## src/rtl/out_channel.sv

```systemverilog
// out_channel: circular output FIFO with ACTIVE/DRAIN/DONE end-of-program tracking.
// Latency: push to readValid is 1 cycle (show-ahead head word, no write bypass).
// Backpressure: readReady stalls pops; a write into a full buffer with no pop is dropped and sets sticky overflow.
// Optional feature: define OUT_CHANNEL_CHECKSUM_EN to enable the running checksum of popped words.
module out_channel #(
  parameter int MemoryElementWidth = 12,
  parameter int NOut               = 16
) (
  input  logic                          clock,
  input  logic                          reset,
  input  logic                          outWrite,
  input  logic [MemoryElementWidth-1:0] outData,
  input  logic                          finished,
  output logic                          outFull,
  output logic                          readValid,
  input  logic                          readReady,
  output logic [MemoryElementWidth-1:0] readData,
  output logic [$clog2(NOut+1)-1:0]     count,
  output logic                          overflow,
  output logic                          drained,
  output logic [MemoryElementWidth-1:0] checksum
);

  localparam int W  = MemoryElementWidth;
  localparam int PW = (NOut > 1) ? $clog2(NOut) : 1;
  localparam int CW = $clog2(NOut + 1);

  typedef enum logic [1:0] {
    ACTIVE = 2'd0,
    DRAIN  = 2'd1,
    DONE   = 2'd2
  } state_t;

  logic [W-1:0]  mem [NOut];

  state_t        state_q, state_d;
  logic [PW-1:0] wr_ptr_q, wr_ptr_d;
  logic [PW-1:0] rd_ptr_q, rd_ptr_d;
  logic [CW-1:0] count_q, count_d;
  logic          overflow_q, overflow_d;
  logic          drained_q, drained_d;

  logic          push;
  logic          pop;
  logic          full;
  logic          not_empty;

  assign not_empty = (count_q != '0);
  assign full      = (count_q == CW'(NOut));
  assign pop       = not_empty && readReady;
  assign push      = outWrite && (state_q != DONE) && (!full || pop);

  assign outFull   = full;
  assign readValid = not_empty;
  // Storage is not cleared on reset, so mask the head word while empty.
  assign readData  = not_empty ? mem[rd_ptr_q] : '0;
  assign count     = count_q;
  assign overflow  = overflow_q;
  assign drained   = drained_q;

  // Next-state for pointers, occupancy, sticky flags and the end-of-program FSM.
  always_comb begin
    wr_ptr_d   = wr_ptr_q;
    rd_ptr_d   = rd_ptr_q;
    count_d    = count_q;
    overflow_d = overflow_q;
    drained_d  = drained_q;
    state_d    = state_q;

    if (push) begin
      wr_ptr_d = (wr_ptr_q == PW'(NOut - 1)) ? '0 : wr_ptr_q + 1'b1;
    end
    if (pop) begin
      rd_ptr_d = (rd_ptr_q == PW'(NOut - 1)) ? '0 : rd_ptr_q + 1'b1;
    end
    count_d = count_q + CW'(push) - CW'(pop);

    // Words refused while DONE are intentional discards, not overflow.
    if (outWrite && (state_q != DONE) && full && !pop) begin
      overflow_d = 1'b1;
    end

    case (state_q)
      ACTIVE: begin
        if (finished) begin
          state_d = (count_q == '0 && !outWrite) ? DONE : DRAIN;
        end
      end
      // finished is no longer looked at; DONE is reached the edge the buffer empties.
      DRAIN: begin
        if (count_d == '0 && !push) begin
          state_d = DONE;
        end
      end
      DONE:    state_d = DONE;
      default: state_d = ACTIVE;
    endcase

    if (state_d == DONE) begin
      drained_d = 1'b1;
    end
  end

  // Control state registers, cleared asynchronously.
  always_ff @(posedge clock or negedge reset) begin
    if (!reset) begin
      state_q    <= ACTIVE;
      wr_ptr_q   <= '0;
      rd_ptr_q   <= '0;
      count_q    <= '0;
      overflow_q <= 1'b0;
      drained_q  <= 1'b0;
    end else begin
      state_q    <= state_d;
      wr_ptr_q   <= wr_ptr_d;
      rd_ptr_q   <= rd_ptr_d;
      count_q    <= count_d;
      overflow_q <= overflow_d;
      drained_q  <= drained_d;
    end
  end

  // Word storage; contents survive reset, occupancy tracking makes them invisible.
  always_ff @(posedge clock) begin
    if (push) begin
      mem[wr_ptr_q] <= outData;
    end
  end

`ifdef OUT_CHANNEL_CHECKSUM_EN
  logic [W-1:0] checksum_q, checksum_d;

  // Accumulate each popped word, wrapping at the word width.
  always_comb begin
    checksum_d = checksum_q;
    if (pop) begin
      checksum_d = checksum_q + readData;
    end
  end

  // Checksum register, visible the cycle after the pop.
  always_ff @(posedge clock or negedge reset) begin
    if (!reset) begin
      checksum_q <= '0;
    end else begin
      checksum_q <= checksum_d;
    end
  end

  assign checksum = checksum_q;
`else
  assign checksum = '0;
`endif

endmodule

```

## config.mk

```make
export PLATFORM = ihp-sg13g2
export DESIGN_NAME = out_channel
export DESIGN_NICKNAME = d
export VERILOG_FILES = /design/src/rtl/out_channel.sv
export SDC_FILE = /design/constraint.sdc
export NUM_CORES = 1
export LEC_CHECK = 0
export ABC_AREA = 1
export BUFFER_PORTS_ARGS = -buffer_cell sg13g2_buf_2
export CAP_MARGIN = 40
export CORE_MARGIN = 20
export CORE_UTILIZATION = 25
export DETAILED_ROUTE_END_ITERATION = 10
export RECOVER_POWER = 100
export SYNTH_ARGS = -nofsm -noshare
export SYNTH_HDL_FRONTEND = slang
export SYNTH_SLANG_ARGS = --single-unit
```

## constraint.sdc

```tcl
create_clock -name clock -period 3.99 [get_ports clock]
set_input_delay 0.399 -clock clock [delete_from_list [all_inputs] [get_ports clock]]
set_output_delay 0.399 -clock clock [all_outputs]
set_load 0.02 [all_outputs]
```

## ihp-sg13g2_excerpts/config.mk

```make
# Some lines of ihp-sg13g2/config.mk
# The design's config.mk overrides what is set with ?=.
export DONT_USE_CELLS += \
sg13g2_lgcp_1 \
sg13g2_sighold \
sg13g2_slgcp_1 \
sg13g2_dfrbp_2
export IO_PLACER_V ?= Metal2
export IO_PLACER_H ?= Metal3
export CORE_MARGIN ?= 17.5
export PLACE_DENSITY ?= 0.65
export MIN_ROUTING_LAYER    ?= Metal2
export MAX_ROUTING_LAYER    ?= Metal5
```

## ihp-sg13g2_excerpts/tech.lef

```lef
# Some lines of ihp-sg13g2/lef/sg13g2_tech.lef
LAYER Metal1
  TYPE ROUTING ;
  DIRECTION HORIZONTAL ;
  PITCH 0.42 ;
  WIDTH 0.16 ;
END Metal1
LAYER Metal2
  TYPE ROUTING ;
  DIRECTION VERTICAL ;
  PITCH 0.48 ;
  WIDTH 0.20 ;
END Metal2
LAYER Metal3
  TYPE ROUTING ;
  DIRECTION HORIZONTAL ;
  PITCH 0.42 ;
  WIDTH 0.20 ;
END Metal3
LAYER Metal4
  TYPE ROUTING ;
  DIRECTION VERTICAL ;
  PITCH 0.48 ;
  WIDTH 0.20 ;
END Metal4
LAYER Metal5
  TYPE ROUTING ;
  DIRECTION HORIZONTAL ;
  PITCH 0.42 ;
  WIDTH 0.20 ;
END Metal5
# Some lines of ihp-sg13g2/lef/sg13g2_stdcell.lef
SITE CoreSite
  CLASS CORE ;
  SIZE 0.48 BY 3.78 ;
END CoreSite
```

## ihp-sg13g2_excerpts/setRC.tcl

```tcl
# Some lines of ihp-sg13g2/setRC.tcl
# kohm/um and pF/um, for estimates until the routed wires are extracted.
set_layer_rc -layer Metal2 -resistance 2.53519E-03 -capacitance 1.69121E-04
set_layer_rc -layer Metal3 -resistance 1.54329E-03 -capacitance 1.82832E-04
set_layer_rc -layer Metal4 -resistance 6.31424E-04 -capacitance 1.66454E-04
set_layer_rc -layer Metal5 -resistance 6.84051E-04 -capacitance 8.57431E-05
set_wire_rc -signal -resistance 2.07259E-03 -capacitance 1.73072E-04
set_wire_rc -clock -resistance 2.48603E-03 -capacitance 1.44812E-04
```

## ihp-sg13g2_excerpts/cells.lib

```liberty
/* Excerpt of the cell library that the flow read, with its values unchanged. Cells: for some kinds
   of gate, the type with the most total area after synthesis of the first run. It also covers part
   of the worst setup path after synthesis of the first run. Delay tables are given for some arcs of
   that path. Further tables are examples, with their first few index points only. Other cells,
   attributes and tables are omitted. */
/* ihp-sg13g2/lib/sg13g2_stdcell_typ_1p20V_25C.lib */
library (sg13g2_stdcell_typ_1p20V_25C) {
  delay_model : table_lookup;
  capacitive_load_unit (1,pf);
  leakage_power_unit : "1pW";
  time_unit : "1ns";
  voltage_unit : "1V";
  input_threshold_pct_fall : 50;
  input_threshold_pct_rise : 50;
  nom_temperature : 25;
  nom_voltage : 1.2;
  output_threshold_pct_fall : 50;
  output_threshold_pct_rise : 50;
  slew_lower_threshold_pct_fall : 20;
  slew_lower_threshold_pct_rise : 20;
  slew_upper_threshold_pct_fall : 80;
  slew_upper_threshold_pct_rise : 80;
  operating_conditions (sg13g2_stdcell_typ_1p20V_25C) {
    process : 1;
    temperature : 25;
    voltage : 1.2;
  }
  power_lut_template (POWER_7x7ds1) {
    variable_1 : input_transition_time;
    variable_2 : total_output_net_capacitance;
  }
  lu_table_template (TIMING_DELAY_7x7ds1) {
    variable_1 : input_net_transition;
    variable_2 : total_output_net_capacitance;
  }
  power_lut_template (passive_POWER_7x1ds1) {
    variable_1 : input_transition_time;
  }
  cell (sg13g2_buf_1) {
    area : 7.2576;
    cell_leakage_power : 110.317;
    pin (X) {
      direction : "output";
      function : "A";
    }
    pin (A) {
      direction : "input";
      capacitance : 0.00226339;
    }
  }
  cell (sg13g2_dfrbpq_1) {
    area : 48.9888;
    cell_leakage_power : 510.516;
    pin (Q) {
      direction : "output";
      function : "IQ";
      timing () {
        related_pin : "CLK";
        timing_sense : non_unate;
        timing_type : rising_edge;
        cell_rise (TIMING_DELAY_7x7ds1) {
          index_1 ("0.0186, 0.0966, 0.174, 0.3294, 0.6408, 1.263, 2.5074");
          index_2 ("0.001, 0.0234, 0.039, 0.0648, 0.108, 0.18, 0.3");
          values ( \
            "0.156312, 0.221556, 0.264872, 0.336742, 0.456284, 0.655461, 0.98727", \
            "0.193883, 0.259702, 0.303134, 0.374646, 0.494267, 0.693571, 1.02603", \
            "0.219552, 0.28525, 0.328671, 0.400172, 0.519756, 0.718981, 1.05283", \
            "0.258003, 0.323679, 0.367198, 0.438686, 0.558207, 0.75734, 1.0894", \
            "0.313349, 0.378983, 0.422406, 0.494019, 0.613563, 0.812697, 1.14462", \
            "0.389671, 0.455303, 0.498808, 0.570266, 0.689911, 0.889149, 1.22102", \
            "0.492522, 0.55849, 0.601935, 0.673454, 0.793027, 0.992345, 1.32417" \
          );
        }
      }
    }
    pin (CLK) {
      direction : "input";
      capacitance : 0.00276968;
      internal_power () {
        rise_power (passive_POWER_7x1ds1) {
          index_1 ("0.0186, 0.0966, 0.174");
          values ( \
            "0.0110468, 0.0106605, 0.0106869" \
          );
        }
      }
    }
    pin (D) {
      direction : "input";
      capacitance : 0.00141962;
    }
    pin (RESET_B) {
      direction : "input";
      capacitance : 0.00508666;
    }
    ff (IQ,IQN) {
      clear : "RESET_B'";
      clocked_on : "CLK";
      next_state : "D";
    }
  }
  cell (sg13g2_nand2_1) {
    area : 7.2576;
    cell_leakage_power : 81.2456;
    pin (Y) {
      direction : "output";
      function : "!(A*B)";
    }
    pin (A) {
      direction : "input";
      capacitance : 0.00288593;
    }
    pin (B) {
      direction : "input";
      capacitance : 0.00297812;
    }
  }
  cell (sg13g2_nand3_1) {
    area : 9.072;
    pin (Y) {
      direction : "output";
      function : "!(A*B*C)";
      timing () {
        related_pin : "C";
        timing_sense : negative_unate;
        timing_type : combinational;
        cell_rise (TIMING_DELAY_7x7ds1) {
          index_1 ("0.0186, 0.0966, 0.174, 0.3294, 0.6408, 1.263, 2.5074");
          index_2 ("0.001, 0.0234, 0.039, 0.0648, 0.108, 0.18, 0.3");
          values ( \
            "0.0313866, 0.0958941, 0.139441, 0.211636, 0.330721, 0.53022, 0.861751", \
            "0.0617536, 0.139592, 0.184045, 0.255866, 0.375537, 0.575159, 0.906614", \
            "0.0792797, 0.175198, 0.224006, 0.298042, 0.417999, 0.617091, 0.948859", \
            "0.102656, 0.231595, 0.291776, 0.376799, 0.503878, 0.705288, 1.03718", \
            "0.132787, 0.314283, 0.394878, 0.504831, 0.656829, 0.876483, 1.21634", \
            "0.167397, 0.421963, 0.536974, 0.685804, 0.887002, 1.15827, 1.54223", \
            "0.202573, 0.555001, 0.719473, 0.935239, 1.21367, 1.58174, 2.07117" \
          );
        }
      }
    }
    pin (A) {
      direction : "input";
      capacitance : 0.00287977;
    }
    pin (B) {
      direction : "input";
      capacitance : 0.00300949;
    }
    pin (C) {
      direction : "input";
      capacitance : 0.00297917;
    }
  }
  cell (sg13g2_o21ai_1) {
    area : 9.072;
    cell_leakage_power : 126.64;
    pin (Y) {
      direction : "output";
      function : "!((A1+A2)*B1)";
      internal_power () {
        related_pin : "B1";
        rise_power (POWER_7x7ds1) {
          index_1 ("0.0186, 0.0966");
          index_2 ("0.001, 0.0234");
          values ( \
            "0.00172614, 0.00224959", \
            "0.00156982, 0.00200902" \
          );
        }
      }
    }
    pin (A1) {
      direction : "input";
      capacitance : 0.00337155;
    }
    pin (A2) {
      direction : "input";
      capacitance : 0.0033406;
    }
    pin (B1) {
      direction : "input";
      capacitance : 0.00320963;
    }
  }
}
```

# The excerpt's cells in the synthesized netlist of the first run
[synth_cell_usage]
columns = ["cell_type", "count", "area_um2"]
rows = [
  ["dfrbpq_1", 209, 10238.7],
  ["o21ai_1", 200, 1814.4],
  ["nand2_1", 225, 1633.0],
  ["nand3_1", 141, 1279.2],
  ["buf_1", 61, 442.7],
  ["other types (24)", 302, 2827.6],
  ["all cells", 1138, 18235.5],
]

# Slew, load and delay along the worst setup path after synthesis of the first run
# Ideal clock, no wire load.
[synth_launch]
path_kind = "register -> output"
launch_clock_arrival_ns = 0.0000
[synth_arcs]
columns = ["cell_type", "pins", "edge_in_out", "input_transition_ns", "fanout", "load_cap_pF", "cell_delay_ns"]
rows = [
  ["dfrbpq_1", "CLK->Q", "rise->rise", 0.0000, 1, 0.0023, 0.1511],
  ["buf_1", "A->X", "rise->rise", 0.0221, 8, 0.0203, 0.1078],
  ["nand2_1", "A->Y", "rise->fall", 0.0915, 3, 0.0087, 0.0899],
  ["inv_1", "A->Y", "fall->rise", 0.0722, 2, 0.0046, 0.0467],
  ["buf_1", "A->X", "rise->rise", 0.0375, 10, 0.0281, 0.1365],
  ["buf_1", "A->X", "rise->rise", 0.1225, 10, 0.0305, 0.1762],
  ["nand2_1", "A->Y", "rise->fall", 0.1327, 1, 0.0029, 0.0692],
  ["nand3_1", "C->Y", "fall->rise", 0.0496, 1, 0.0031, 0.0500],
  ["nand3b_1", "C->Y", "rise->fall", 0.0385, 1, 0.0030, 0.0791],
  ["a21oi_1", "A1->Y", "fall->rise", 0.0670, 1, 0.0200, 0.1782],
]
[synth_capture]
t_arrival_ns = 1.0848
required_time_ns = 3.5910
slack_ns = 2.5062

==> summary.md, run 1 <==
| Metric | Value |
|---|---|
| Seq/Total Area, Yosys | `a little under three fifths` |
| Post-CTS setup buffers | `0` |
| R2R depth | `10` |
| Clock sinks | `209` |
| Row cnt | `70` |
| Crit share post-route | `approximately 62%` |
| DRC | `0` |
| Avg Cell Area, Syn | `16.0 um2` |
| Cell depth of the worst setup path | `11` |
| Worst VDD drop | `20.7 mV` |
| Worst EP arrival | `approximately 2.1 ns` |
| YS warnings | `1` |
| Reg clk slew, reported paths | `0.03 ns` |
| # port buffers | `37` |
| CTS tree | `built` |
| Vias in the first global route | `between 8,000 and 9,000` |
| Diode count | `0` |
| Dpl hpwl | `approximately 30,000 um` |
| Fmax | `401 MHz` |
| Cells after Synth | `about 1,100` |
| Worst-case hold path end point | `overflow$_DFFE_PN0P_` |
| Tap Cells | `0` |
| Die height | `310 um` |
| CTS Buffer Depth | `3` |
| Routed wire length | `38,700 um` |
| Metal3 wire length | `between 15,000 and 20,000 um` |
| Initial Util | `25.5%` |
| TritonRoute pass-1 iters | `5` |
| DR vias/cell | `approximately 5.9` |
| Worst setup EP type | `primary output` |
| Slew @ Worst Pin | `between 0.5 and 0.6 ns` |
| Post-CTS sizing | `0` |
| Routed Antenna Nets | `0` |
| Startpoint types | `flip-flop` |
| GRT Util Overall | `under 10%` |
| Slowest Stage Delay on Critical Path | `about 0.26 ns` |
| R2R Path Start | `count[1]$_DFF_PN0_` |
| Area growth syn-to-layout | `16.5%` |
| Area of the die | `0.0962 mm2` |
| Static Leak | `about 3.2 uW` |
| Final setup TNS | `0 ns` |
| Routability congestion estimate | `roughly 0.5` |
| Final Hold Vio Count | `0` |
| Clk_skew | `0.00520 ns` |
| R2R Setup Slk | `between 1.5 and 2 ns` |
| Critical path class | `flip-flop to primary output` |
| Chip Width | `slightly above 300 um` |
| Hold path start | `overflow$_DFFE_PN0P_` |
| First-pass GRT wire length | `58,900 um` |
| Crit-path cells | `buf_1 -> nand2_1 -> inv_1 -> buf_1 -> buf_1 -> buf_1 -> nand2_1 -> nand3_1 -> nand3_1 -> a21oi_1 -> buf_1` |
| H-Tree Depth | `2` |
| GRT Residual Overflow | `0` |
| Crit path max fanout | `8` |
| Pwr Density | `just over 400 mW/mm2` |
| Nets | `between 1,000 and 1,500` |
| Starting DRT DRC Count | `~440` |
| WL per Instance | `27.3 um` |
| Slew Viols, Final | `0` |
| Status | `completed` |
| Final core utilization | `29.8%` |
| Hold bufs inserted after CTS | `0` |
| Hold path depth | `1` |
| Class of the worst hold path | `flip-flop to flip-flop` |
| Synth unique cells | `29` |
| Post-synthesis register bit count | `209` |
| WHS | `around 0.28 ns` |
| Vias | `8,394` |
| Layout cell share with drive strength beyond 1 | `4.01%` |
| Core Footprint | `slightly above 0.07 mm2` |
| Max-capacitance violation count | `0` |
| Largest net degree at the start of global routing | `9` |
| Fill cells | `approximately 4,800` |
| Tmin final | `between 2 and 2.5 ns` |
| CTS Buf Count | `32` |
| Initial antenna violation count | `0` |
| CP bufs+invs | `6` |
| R2r endpoint | `mem[0][6]$_DFFE_PP_` |
| Crit-path most repeated cell | `buf_1` |
| Netlist Area Pre-Place | `between 0.015 and 0.02 mm2` |
| CP required | `~3.6 ns` |
| Worst-Skew Late Latency | `around 0.30 ns` |
| Clk root buf | `buf_8` |
| Slowest stage cell, crit path | `dfrbpq_1` |
| Setup Viol. Count Final | `0` |
| RSZ-0062 raised after global routing | `no` |
| Max-fanout violation count | `0` |
| CP top delay family | `buffers and inverters` |
| Rel. slew slack | `roughly four fifths` |
| I/O Pins | `50` |
| Metal2 WL | `roughly 20,000 um` |
| Wire length on Metal4 | `roughly 1100 um` |
==> cell usage after synthesis <==
master	n	share of area, %
a21o_1	1	0.070
nand3_1	141	7.0
o21ai_1	200	9.9
tiehi	1	0.040
xnor2_1	6	0.48
nand4_1	5	0.30
nand2b_1	94	4.7
nor2_1	11	0.44
nor2b_1	3	0.15
dfrbpq_1	209	56
nand2_2	12	0.72
buf_4	14	1.1
inv_2	2	0.080
xor2_1	1	0.080
nor3_1	3	0.15
inv_4	1	0.060
buf_16	1	0.25
a21oi_1	34	1.7
nand3b_1	1	0.070
inv_1	39	1.2
nand2_1	225	9.0
buf_2	34	1.7
buf_1	61	2.4
tielo	1	0.040
a22oi_1	27	1.6
and3_1	1	0.070
and2_1	2	0.099
nor2_2	6	0.36
nor4_1	2	0.12
==> per-stage QoR <==
stage / worst slack [ns] / instances / instance area [um2] / total power [uW]
2_1_floorplan: 2.51 / 1340 / 19700 / 6060
3_3_place_gp: 1.93 / 1385 / 19900 / 6790
3_5_place_dp: 1.88 / 1385 / 19900 / 6850
4_1_cts: 1.54 / 1420 / 21300 / 8610
5_1_grt: 1.34 / 1420 / 21200 / 8990
6_report: 1.50 / 1420 / 21200 / 8550
==> cells in the final DEF (no fill, tap or decap), types with 29 or more instances in the layout <==
master    count
nand2_1     231
dfrbpq_1    209
o21ai_1     200
tiehi       192
nand3_1     141
buf_1       140
nand2b_1     94
inv_1        41
a21oi_1      34
buf_16       29
==> report_power, final <==
group          switching (uW)  internal (uW)
combinational            1440            844
clock                     620           1140
sequential                361           4140
==> metal layers <==
layer / track usage (%) / vias up / part of all wire (%)
Metal1: - / 4309 / -
Metal2: 12.4 / 3918 / 52
Metal3: 8.51 / 165 / 46
Metal4: 0.0792 / 2 / 2.9
Metal5: 0 / - / 0.018
==> cells by family after synthesis <==
family	Yosys count	share of synthesized area, %
AND/OR/NAND/NOR	506	23.1
AO/OA/AOI/OAI	262	13.3
flip-flops	209	56.1
buffers and inverters	152	6.79
XOR/XNOR	7	0.557
other	2	0.0796
==> registers in the layout (all words and copies together), names as in the netlist <==
name	cells
rd_ptr_q	4
state_q	2
drained	1
overflow	1
mem	192
count	5
wr_ptr_q	4
==> final cells by class <==
cell class | instances | area, um2 | area share, %
inverters | 42 | 236 | 1.11
clock inverters | 1 | 5.44 | 0.0256
repair buffers | 155 | 1150 | 5.42
clock buffers | 34 | 1430 | 6.75
multi-input cells | 775 | 6700 | 31.5
flip-flops and latches | 209 | 10200 | 48.2
tie cells | 204 | 1480 | 6.97
==> how the worst max path moves through the flow <==
stage	from	endpoint	slack (ns)
3_5_place_dp	rd_ptr_q[0]$_DFFE_PN0P_	readData[1]	1.88
3_3_place_gp	readReady	mem[0][6]$_DFFE_PP_	1.93
6_report	rd_ptr_q[0]$_DFFE_PN0P_	readData[1]	1.50
5_1_grt	rd_ptr_q[0]$_DFFE_PN0P_	readData[5]	1.34
2_1_floorplan	rd_ptr_q[0]$_DFFE_PN0P_	readData[8]	2.51
4_1_cts	rd_ptr_q[0]$_DFFE_PN0P_	readData[1]	1.54
Power figures use the tool's default switching activity.
==> run 2: changes to the inputs <==
--- a/config.mk
+++ b/config.mk
@@ -5,7 +5,7 @@
 export SDC_FILE = /design/constraint.sdc
 export NUM_CORES = 1
 export LEC_CHECK = 0
-export ABC_AREA = 1
+export ABC_AREA = 0
 export BUFFER_PORTS_ARGS = -buffer_cell sg13g2_buf_2
 export CAP_MARGIN = 40
 export CORE_MARGIN = 20
==> constraint.sdc (replaced) <==
create_clock -name clock -period 2.3 [get_ports clock]
set_input_delay 0.23 -clock clock [delete_from_list [all_inputs] [get_ports clock]]
set_output_delay 0.23 -clock clock [all_outputs]
set_load 0.02 [all_outputs]
==> summary.md, run 2 <==
| Metric | Value |
|---|---|
| Synth area leader | `dfrbpq_1` |
| Metal2 WL | `17,800 um (-11%)` |
| Sw frac | `22.3% (-6.0 points)` |
| Vias | `5,510 (-34%)` |
| Slew @ Worst Pin | `0.481 ns (-0.0593 ns)` |
| Final core utilization | `29.4% (-0.37 points)` |
| Routed wire length | `32,200 um (-17%)` |
| Crit-path most repeated cell | `mux4_1` |
| Commonest cells after routing, fill and taps aside | `dfrbpq_1 (209), mux2_1 (193), tiehi (192)` |
| Clock sinks | `209 (unchanged)` |
| Critical path class | `flip-flop to primary output` |
| Main combinational cell family by area after synthesis | `multiplexers` |
| H-Tree Depth | `2 (unchanged)` |
| Max-fanout violation count | `0 (unchanged)` |
| I/O Pins | `50 (unchanged)` |
| Commonest non-fill, non-tap cell in the layout | `dfrbpq_1` |
| Initial antenna violation count | `0 (unchanged)` |
| GRT Residual Overflow | `0 (unchanged)` |
| Diode count | `0 (unchanged)` |
| GRT Util Overall | `4.42% (-0.73 points)` |
| Most frequent cell after synthesis | `dfrbpq_1` |
| Starting DRT DRC Count | `153 (-65%)` |
| Area after DPL | `0.0196 mm2 (-1.6%)` |
| Final setup TNS | `0 ns (unchanged)` |
| Fmax | `approximately 520 MHz` |
| Post-CTS sizing | `0 (unchanged)` |
| Seq/Total Area, Yosys | `56.5% (+0.38 points)` |
| Net Switching | `3420 uW (+41%)` |
| Static Leak | `3.27 uW (+1.3%)` |
| Max-capacitance violation count | `0 (unchanged)` |
| Tmin final | `slightly below 2 ns` |
| Crit path max fanout | `8 (unchanged)` |
| Compound-Gate Fraction of Synth Area | `1.06% (-12 points)` |
| Rel. slew slack | `80.8% (+2.4 points)` |
| Hold bufs inserted after CTS | `0 (unchanged)` |
| CP top delay family | `buffers and inverters` |
| CTS Buf Count | `32 (unchanged)` |
| Slowest Stage Delay on Critical Path | `0.34 ns (+0.08 ns)` |
| Die height | `309 um (-0.30%)` |
| Reg clk slew, reported paths | `0.03 ns (about the same)` |
| Initial Util | `25.5% (-0.082 points)` |
| Vias in the first global route | `6,160 (-27%)` |
| Metal3 wire length | `14,200 um (-19%)` |
| First-pass GRT wire length | `47,900 um (-19%)` |
| Most frequent cells after synthesis | `dfrbpq_1 (209), mux2_1 (193), mux4_1 (60)` |
| Final Hold Vio Count | `0 (unchanged)` |
| Largest net degree at the start of global routing | `9 (unchanged)` |
| DRC | `0 (unchanged)` |
| Dpl hpwl | `23,800 um (-19%)` |
| Top reg by flops | `mem` |
| Synth top area share | `56.5% (+0.38 points)` |
| Clk root buf | `buf_8` |
| RSZ-0062 raised after global routing | `no` |
| Avg Cell Area, Syn | `27.3 um2 (+70%)` |
| # placed instances | `888 (-36%)` |
| Crit-path cells | `buf_8 -> buf_1 -> mux4_1 -> mux4_1 -> and2_1 -> buf_2` |
| Post-CTS setup buffers | `0 (unchanged)` |
| CP bufs+invs | `3 (-3)` |
| CTS Buffer Depth | `3 (unchanged)` |
| YS warnings | `1 (unchanged)` |
| Top post-synthesis cells by area | `dfrbpq_1 (57%), mux2_1 (19%), mux4_1 (13%)` |
| Clk_skew | `0.00758 ns (+0.00237 ns)` |
| Layout cell share with drive strength beyond 1 | `6.39% (+2.4 points)` |
| Nets | `939 (-35%)` |
| XOR/XNOR Fraction of Synth Area | `0.882% (+0.32 points)` |
| Cells after Synth | `664 (-42%)` |
| Chip Width | `309 um (-0.30%)` |
| Class of the worst hold path | `input port to flip-flop` |
| Slowest stage cell, crit path | `dfrbpq_1` |
| DR vias/cell | `5.97 (+0.99%)` |
| Synth unique cells | `34 (+17%)` |
| Core Footprint | `0.0711 mm2 (-0.36%)` |
| Row cnt | `70 (unchanged)` |
| Routability congestion estimate | `0.471 (-4.3%)` |
| Startpoint types | `flip-flop` |
| Combinational Power Share | `27.7% (+1.0 points)` |
| Pwr Total | `15,300 uW (+79%)` |
| Post-synthesis register bit count | `209 (unchanged)` |
| Setup Viol. Count Final | `0 (unchanged)` |
| Worst setup EP type | `primary output` |
| Post-synthesis simple-gate area fraction | `4.16% (-19 points)` |
| Power Internal | `11,900 uW (+94%)` |
| Wire length on Metal4 | `201 um (-82%)` |
| Routed Antenna Nets | `0 (unchanged)` |
| Worst VDD drop | `7.98 mV (-61%)` |
| # port buffers | `37 (unchanged)` |
| Netlist Area Pre-Place | `0.0181 mm2 (-0.68%)` |
| Ys flop type | `dfrbpq_1` |
| Tap Cells | `0 (unchanged)` |
| Clock share of power | `19.9% (-0.7 points)` |
| TritonRoute pass-1 iters | `4 (-1)` |
| Worst EP arrival | `1.71 ns (-0.38 ns)` |
| CTS tree | `built` |
| CP required | `2.07 ns (-1.52 ns)` |
| Crit share post-route | `84.3%` |
| WL per Instance | `34.9 um (+28%)` |
| Status | `completed` |
| Area growth syn-to-layout | `15.4%` |
| Proportion of synthesized area in mux cells | `32.0% (+32 points)` |
| Pwr Density | `734 mW/mm2 (+82%)` |
| Area of the die | `0.0956 mm2 (-0.59%)` |
| Max FFs per register | `192 (unchanged)` |
| Sequential fraction of design power | `52.5% (-0.2 points)` |
| Finished Cell Area | `0.0209 mm2 (-1.6%)` |
| Slew Viols, Final | `0 (unchanged)` |
| Worst-Skew Late Latency | `0.30 ns (about the same)` |
| Fin cells | `923 (-35%)` |
-- run 2: cell count changes after synthesis, moves of 10 or more --
cell,change
buf_8,+10
buf_1,-10
mux4_1,+60
a22oi_1,-26
buf_2,-23
mux2_1,+193
inv_1,-31
o21ai_1,-195
and2_1,+20
nand2b_1,-92
a21oi_1,-31
nand3_1,-135
nand2_1,-219
-- run 2: kinds of logic after synthesis --
| group | after synthesis |
|---|---|
| AO/OA/AOI/OAI | 17 |
| multiplexers | 253 |
| other | 2 |
| buffers and inverters | 95 |
| XOR/XNOR | 11 |
| AND/OR/NAND/NOR | 77 |
| flip-flops | 209 |
-- run 2: worst paths after layout --
kind,slack [ns],to,cells after the start,start
min in group asynchronous,0.18,state_q[1]$_DFF_PN0_,1,reset
max in group asynchronous,1.82,wr_ptr_q[2]$_DFFE_PN0P_,2,reset
hold reg to reg,0.29,overflow$_DFFE_PN0P_,1,overflow$_DFFE_PN0P_
setup / recovery,0.36,readData[3],6,rd_ptr_q[1]$_DFFE_PN0P_
setup reg to reg,0.41,mem[3][0]$_DFFE_PP_,6,count[1]$_DFF_PN0_
hold / removal,0.13,state_q[0]$_DFF_PN0_,3,finished
-- run 2: final cells by class --
class | instances | area (um2)
sequential | 209 | 10200
tie | 204 | 1480
multi-input combinational | 358 | 6840
clock buffer | 34 | 1430
clock inverter | 1 | 5.44
fill | 4577 | 50200
inverter | 8 | 43.5
timing repair buffer | 109 | 867
-- run 2: power by group through the flow --
stage                     Clock [uW]  Combinational (uW)  Sequential (uW)
after global placement             0                4340             8100
after CTS                       3080                4410             8080
after detailed placement           0                4380             8110
after floorplan                    0                3570             7750
final                           3050                4240             8050
after global routing            3200                4610             8200
-- run 2: worst register-to-register path, stage by stage, from the launching register on --
cell and delay (ns):
dfrbpq_1 0.26, nor4_1 0.11, a221oi_1 0.28, and3_1 0.27, nand2_1 0.43, buf_1 0.25, mux2_1 0.17
-- run 2: through the flow --
stage | setup WS, ns | hold WS, ns
floorplan | 0.836 | 0.287
global placement | 0.607 | 0.274
detailed placement | 0.582 | 0.282
CTS | 0.329 | 0.105
global route | 0.182 | 0.0954
finish | 0.362 | 0.131
-- run 2: metal layers --
metal   track usage, %  up-vias  share of wire (%)
Metal1               -     2934                  -
Metal2            11.0     2530                 55
Metal3            7.02       46                 44
Metal4               0        0               0.62
Metal5               0        -                  0
==> run 3: changes to the inputs <==
==> constraint.sdc (replaced) <==
create_clock -name clock -period 2 [get_ports clock]
set_input_delay 0.2 -clock clock [delete_from_list [all_inputs] [get_ports clock]]
set_output_delay 0.2 -clock clock [all_outputs]
set_load 0.02 [all_outputs]
==> summary.md, run 3 (synthesis results as in run 2) <==
| Metric | Value |
|---|---|
| Layout cell share with drive strength beyond 1 | `7.06% (+0.67 points)` |
| Core Footprint | `0.0711 mm2 (unchanged)` |
| CTS tree | `built` |
| DRC | `0 (unchanged)` |
| Sw frac | `21.8% (-0.49 points)` |
| Vias in the first global route | `6,166 (+0.097%)` |
| Initial Util | `25.5% (unchanged)` |
| Setup WS post-layout | `0.162 ns (-0.200 ns)` |
| Slowest Stage Delay on Critical Path | `0.35 ns (about the same)` |
| Slew @ Worst Pin | `0.402 ns (-0.0795 ns)` |
| Fill cells | `4,516 (-1.3%)` |
| Dpl hpwl | `23,100 um (-3.0%)` |
| Area of the die | `0.0956 mm2 (unchanged)` |
| Critical path class | `flip-flop to primary output` |
| Crit share post-route | `between 90% and 100%` |
| Commonest non-fill, non-tap cell in the layout | `dfrbpq_1` |
| I/O Pins | `50 (unchanged)` |
| CTS Buf Count | `32 (unchanged)` |
| Slew Viols, Final | `0 (unchanged)` |
| Vias | `5,465 (-0.82%)` |
| Sequential fraction of design power | `52.3% (-0.2 points)` |
| Startpoint types | `flip-flop` |
| CP bufs+invs | `2 (-1)` |
| Top reg by flops | `mem` |
| CTS Buffer Depth | `3 (unchanged)` |
| Net Switching | `3840 uW (+12%)` |
| Worst EP arrival | `1.64 ns (-0.07 ns)` |
| H-Tree Depth | `2 (unchanged)` |
| Starting DRT DRC Count | `209 (+37%)` |
| Pwr Density | `836 mW/mm2 (+14%)` |
| WL per Instance | `32.9 um (-5.6%)` |
| Status | `completed` |
| Crit-path most repeated cell | `mux4_1` |
| Worst VDD drop | `6.45 mV (-19%)` |
| Crit path max fanout | `8 (unchanged)` |
| R2R Setup Slk | `0.19 ns (-0.22 ns)` |
| Clock sinks | `209 (unchanged)` |
| Area growth syn-to-layout | `16.1%` |
| Chip Width | `309 um (unchanged)` |
| Max-fanout violation count | `0 (unchanged)` |
| Row cnt | `70 (unchanged)` |
| First-pass GRT wire length | `46,700 um (-2.4%)` |
| Nets | `951 (+1.3%)` |
| Fin cells | `935 (+1.3%)` |
| TritonRoute pass-1 iters | `4 (unchanged)` |
| Final Hold Vio Count | `0 (unchanged)` |
| Largest net degree at the start of global routing | `9 (unchanged)` |
| Clk root buf | `buf_8` |
| GRT Residual Overflow | `0 (unchanged)` |
| GRT Util Overall | `4.26% (-0.16 points)` |
| Commonest cells after routing, fill and taps aside | `dfrbpq_1 (209), mux2_1 (193), tiehi (192)` |
| Diode count | `0 (unchanged)` |
| Clk_skew | `0.0155 ns (+0.00792 ns)` |
| Routed Antenna Nets | `0 (unchanged)` |
| # port buffers | `37 (unchanged)` |
| Slowest stage cell, crit path | `buf_1` |
| Tap Cells | `0 (unchanged)` |
| Initial antenna violation count | `0 (unchanged)` |
| Worst-Skew Late Latency | `0.30 ns (about the same)` |
| Worst setup EP type | `primary output` |
| Crit-path cells | `buf_1 -> mux4_1 -> mux4_1 -> and2_1 -> buf_2` |
| Routed wire length | `30,800 um (-4.4%)` |
| Reg clk slew, reported paths | `0.03 ns (about the same)` |
| Tmin final | `around 1.8 ns` |
| Fmax | `roughly 540 MHz` |
| CP top delay family | `multiplexers` |
| CP required | `1.80 ns (-0.27 ns)` |
| Die height | `309 um (unchanged)` |
| Setup WS pre-CTS | `0.369 ns (-0.212 ns)` |
| Max-capacitance violation count | `0 (unchanged)` |
| Setup Viol. Count Final | `0 (unchanged)` |
| Max FFs per register | `192 (unchanged)` |
| Routability congestion estimate | `0.467 (-0.76%)` |
| # placed instances | `900 (+1.4%)` |
| Power Internal | `13,700 uW (+15%)` |
| Final setup TNS | `0 ns (unchanged)` |
| Rel. slew slack | `84.0% (+3.2 points)` |
| Clock share of power | `19.7% (-0.2 points)` |
| Class of the worst hold path | `input port to flip-flop` |
| Combinational Power Share | `28.0% (+0.3 points)` |
| Static Leak | `3.27 uW (about the same)` |
| RSZ-0062 raised after global routing | `no` |
| DR vias/cell | `5.84 (-2.1%)` |
==> run 3: power by group through the flow <==
stage | combinational (uW) | sequential [uW] | clock [uW]
floorplan | 4110 | 8910 | 0
global placement | 5070 | 9240 | 0
detailed placement | 5090 | 9280 | 0
CTS | 5120 | 9230 | 3520
global route | 5350 | 9380 | 3680
finish | 4920 | 9200 | 3470
==> run 3: final timing paths <==
path | endpoint | start | cells after the start
max in group asynchronous | rd_ptr_q[0]$_DFFE_PN0P_ | reset | 2
max | readData[1] | rd_ptr_q[0]$_DFFE_PN0P_ | 5
min | state_q[0]$_DFF_PN0_ | finished | 3
min in group asynchronous | state_q[1]$_DFF_PN0_ | reset | 1
min reg2reg | overflow$_DFFE_PN0P_ | overflow$_DFFE_PN0P_ | 1
max reg2reg | mem[8][3]$_DFFE_PP_ | count[1]$_DFF_PN0_ | 6
==> run 3: through the flow <==
step | hold slack, ns | area (um2) | util [%] | total power [uW]
after floorplan | 0.287 | 19600 | - | 13000
after global placement | 0.274 | 19700 | 27.7 | 14300
after detailed placement | 0.275 | 19700 | 27.7 | 14400
after CTS | 0.0754 | 21200 | 29.7 | 17900
after global routing | 0.0746 | 21000 | 29.6 | 18400
final | 0.0991 | 21000 | 29.6 | 17600
==> run 3: timing repair <==
| item | in CTS | in global routing |
|---|---|---|
| endpoints found under the setup margin | 0 | 10 |
| resized for setup | 0 | 1 |
| hold buffers | 0 | 0 |
| setup buffers | 0 | 0 |
==> run 3: metal layers <==
| metal | routed length [um] | part of all wire (%) | track usage (%) | vias to the layer above |
|---|---|---|---|---|
| Metal3 | 14100 | 46 | 7.17 | 36 |
| Metal5 | 0 | 0 | 0 | - |
| Metal4 | 355 | 1.2 | 0 | 0 |
| Metal2 | 16300 | 53 | 10.2 | 2473 |
| Metal1 | - | - | - | 2956 |
==> run 3: worst reg2reg max path: cells and delay by family (launching register included) <==
family / cells / stage delay [ns]
DFF: 1 / 0.26
buffers and inverters: 1 / 0.30
AOI/OAI and AO/OA: 1 / 0.31
muxes: 1 / 0.19
and+or+nand+nor: 3 / 0.62
==> run 3: cell type report <==
cell class / count / area [um2] / share of cell area, %
Timing Repair Buffer: 121 / 989 / 4.70
Clock inverter: 1 / 5.44 / 0.0259
Clock buffer: 34 / 1430 / 6.82
Tie cell: 204 / 1480 / 7.04
Inverter: 8 / 43.5 / 0.207
Sequential cell: 209 / 10200 / 48.7
Multi-Input combinational cell: 358 / 6840 / 32.5
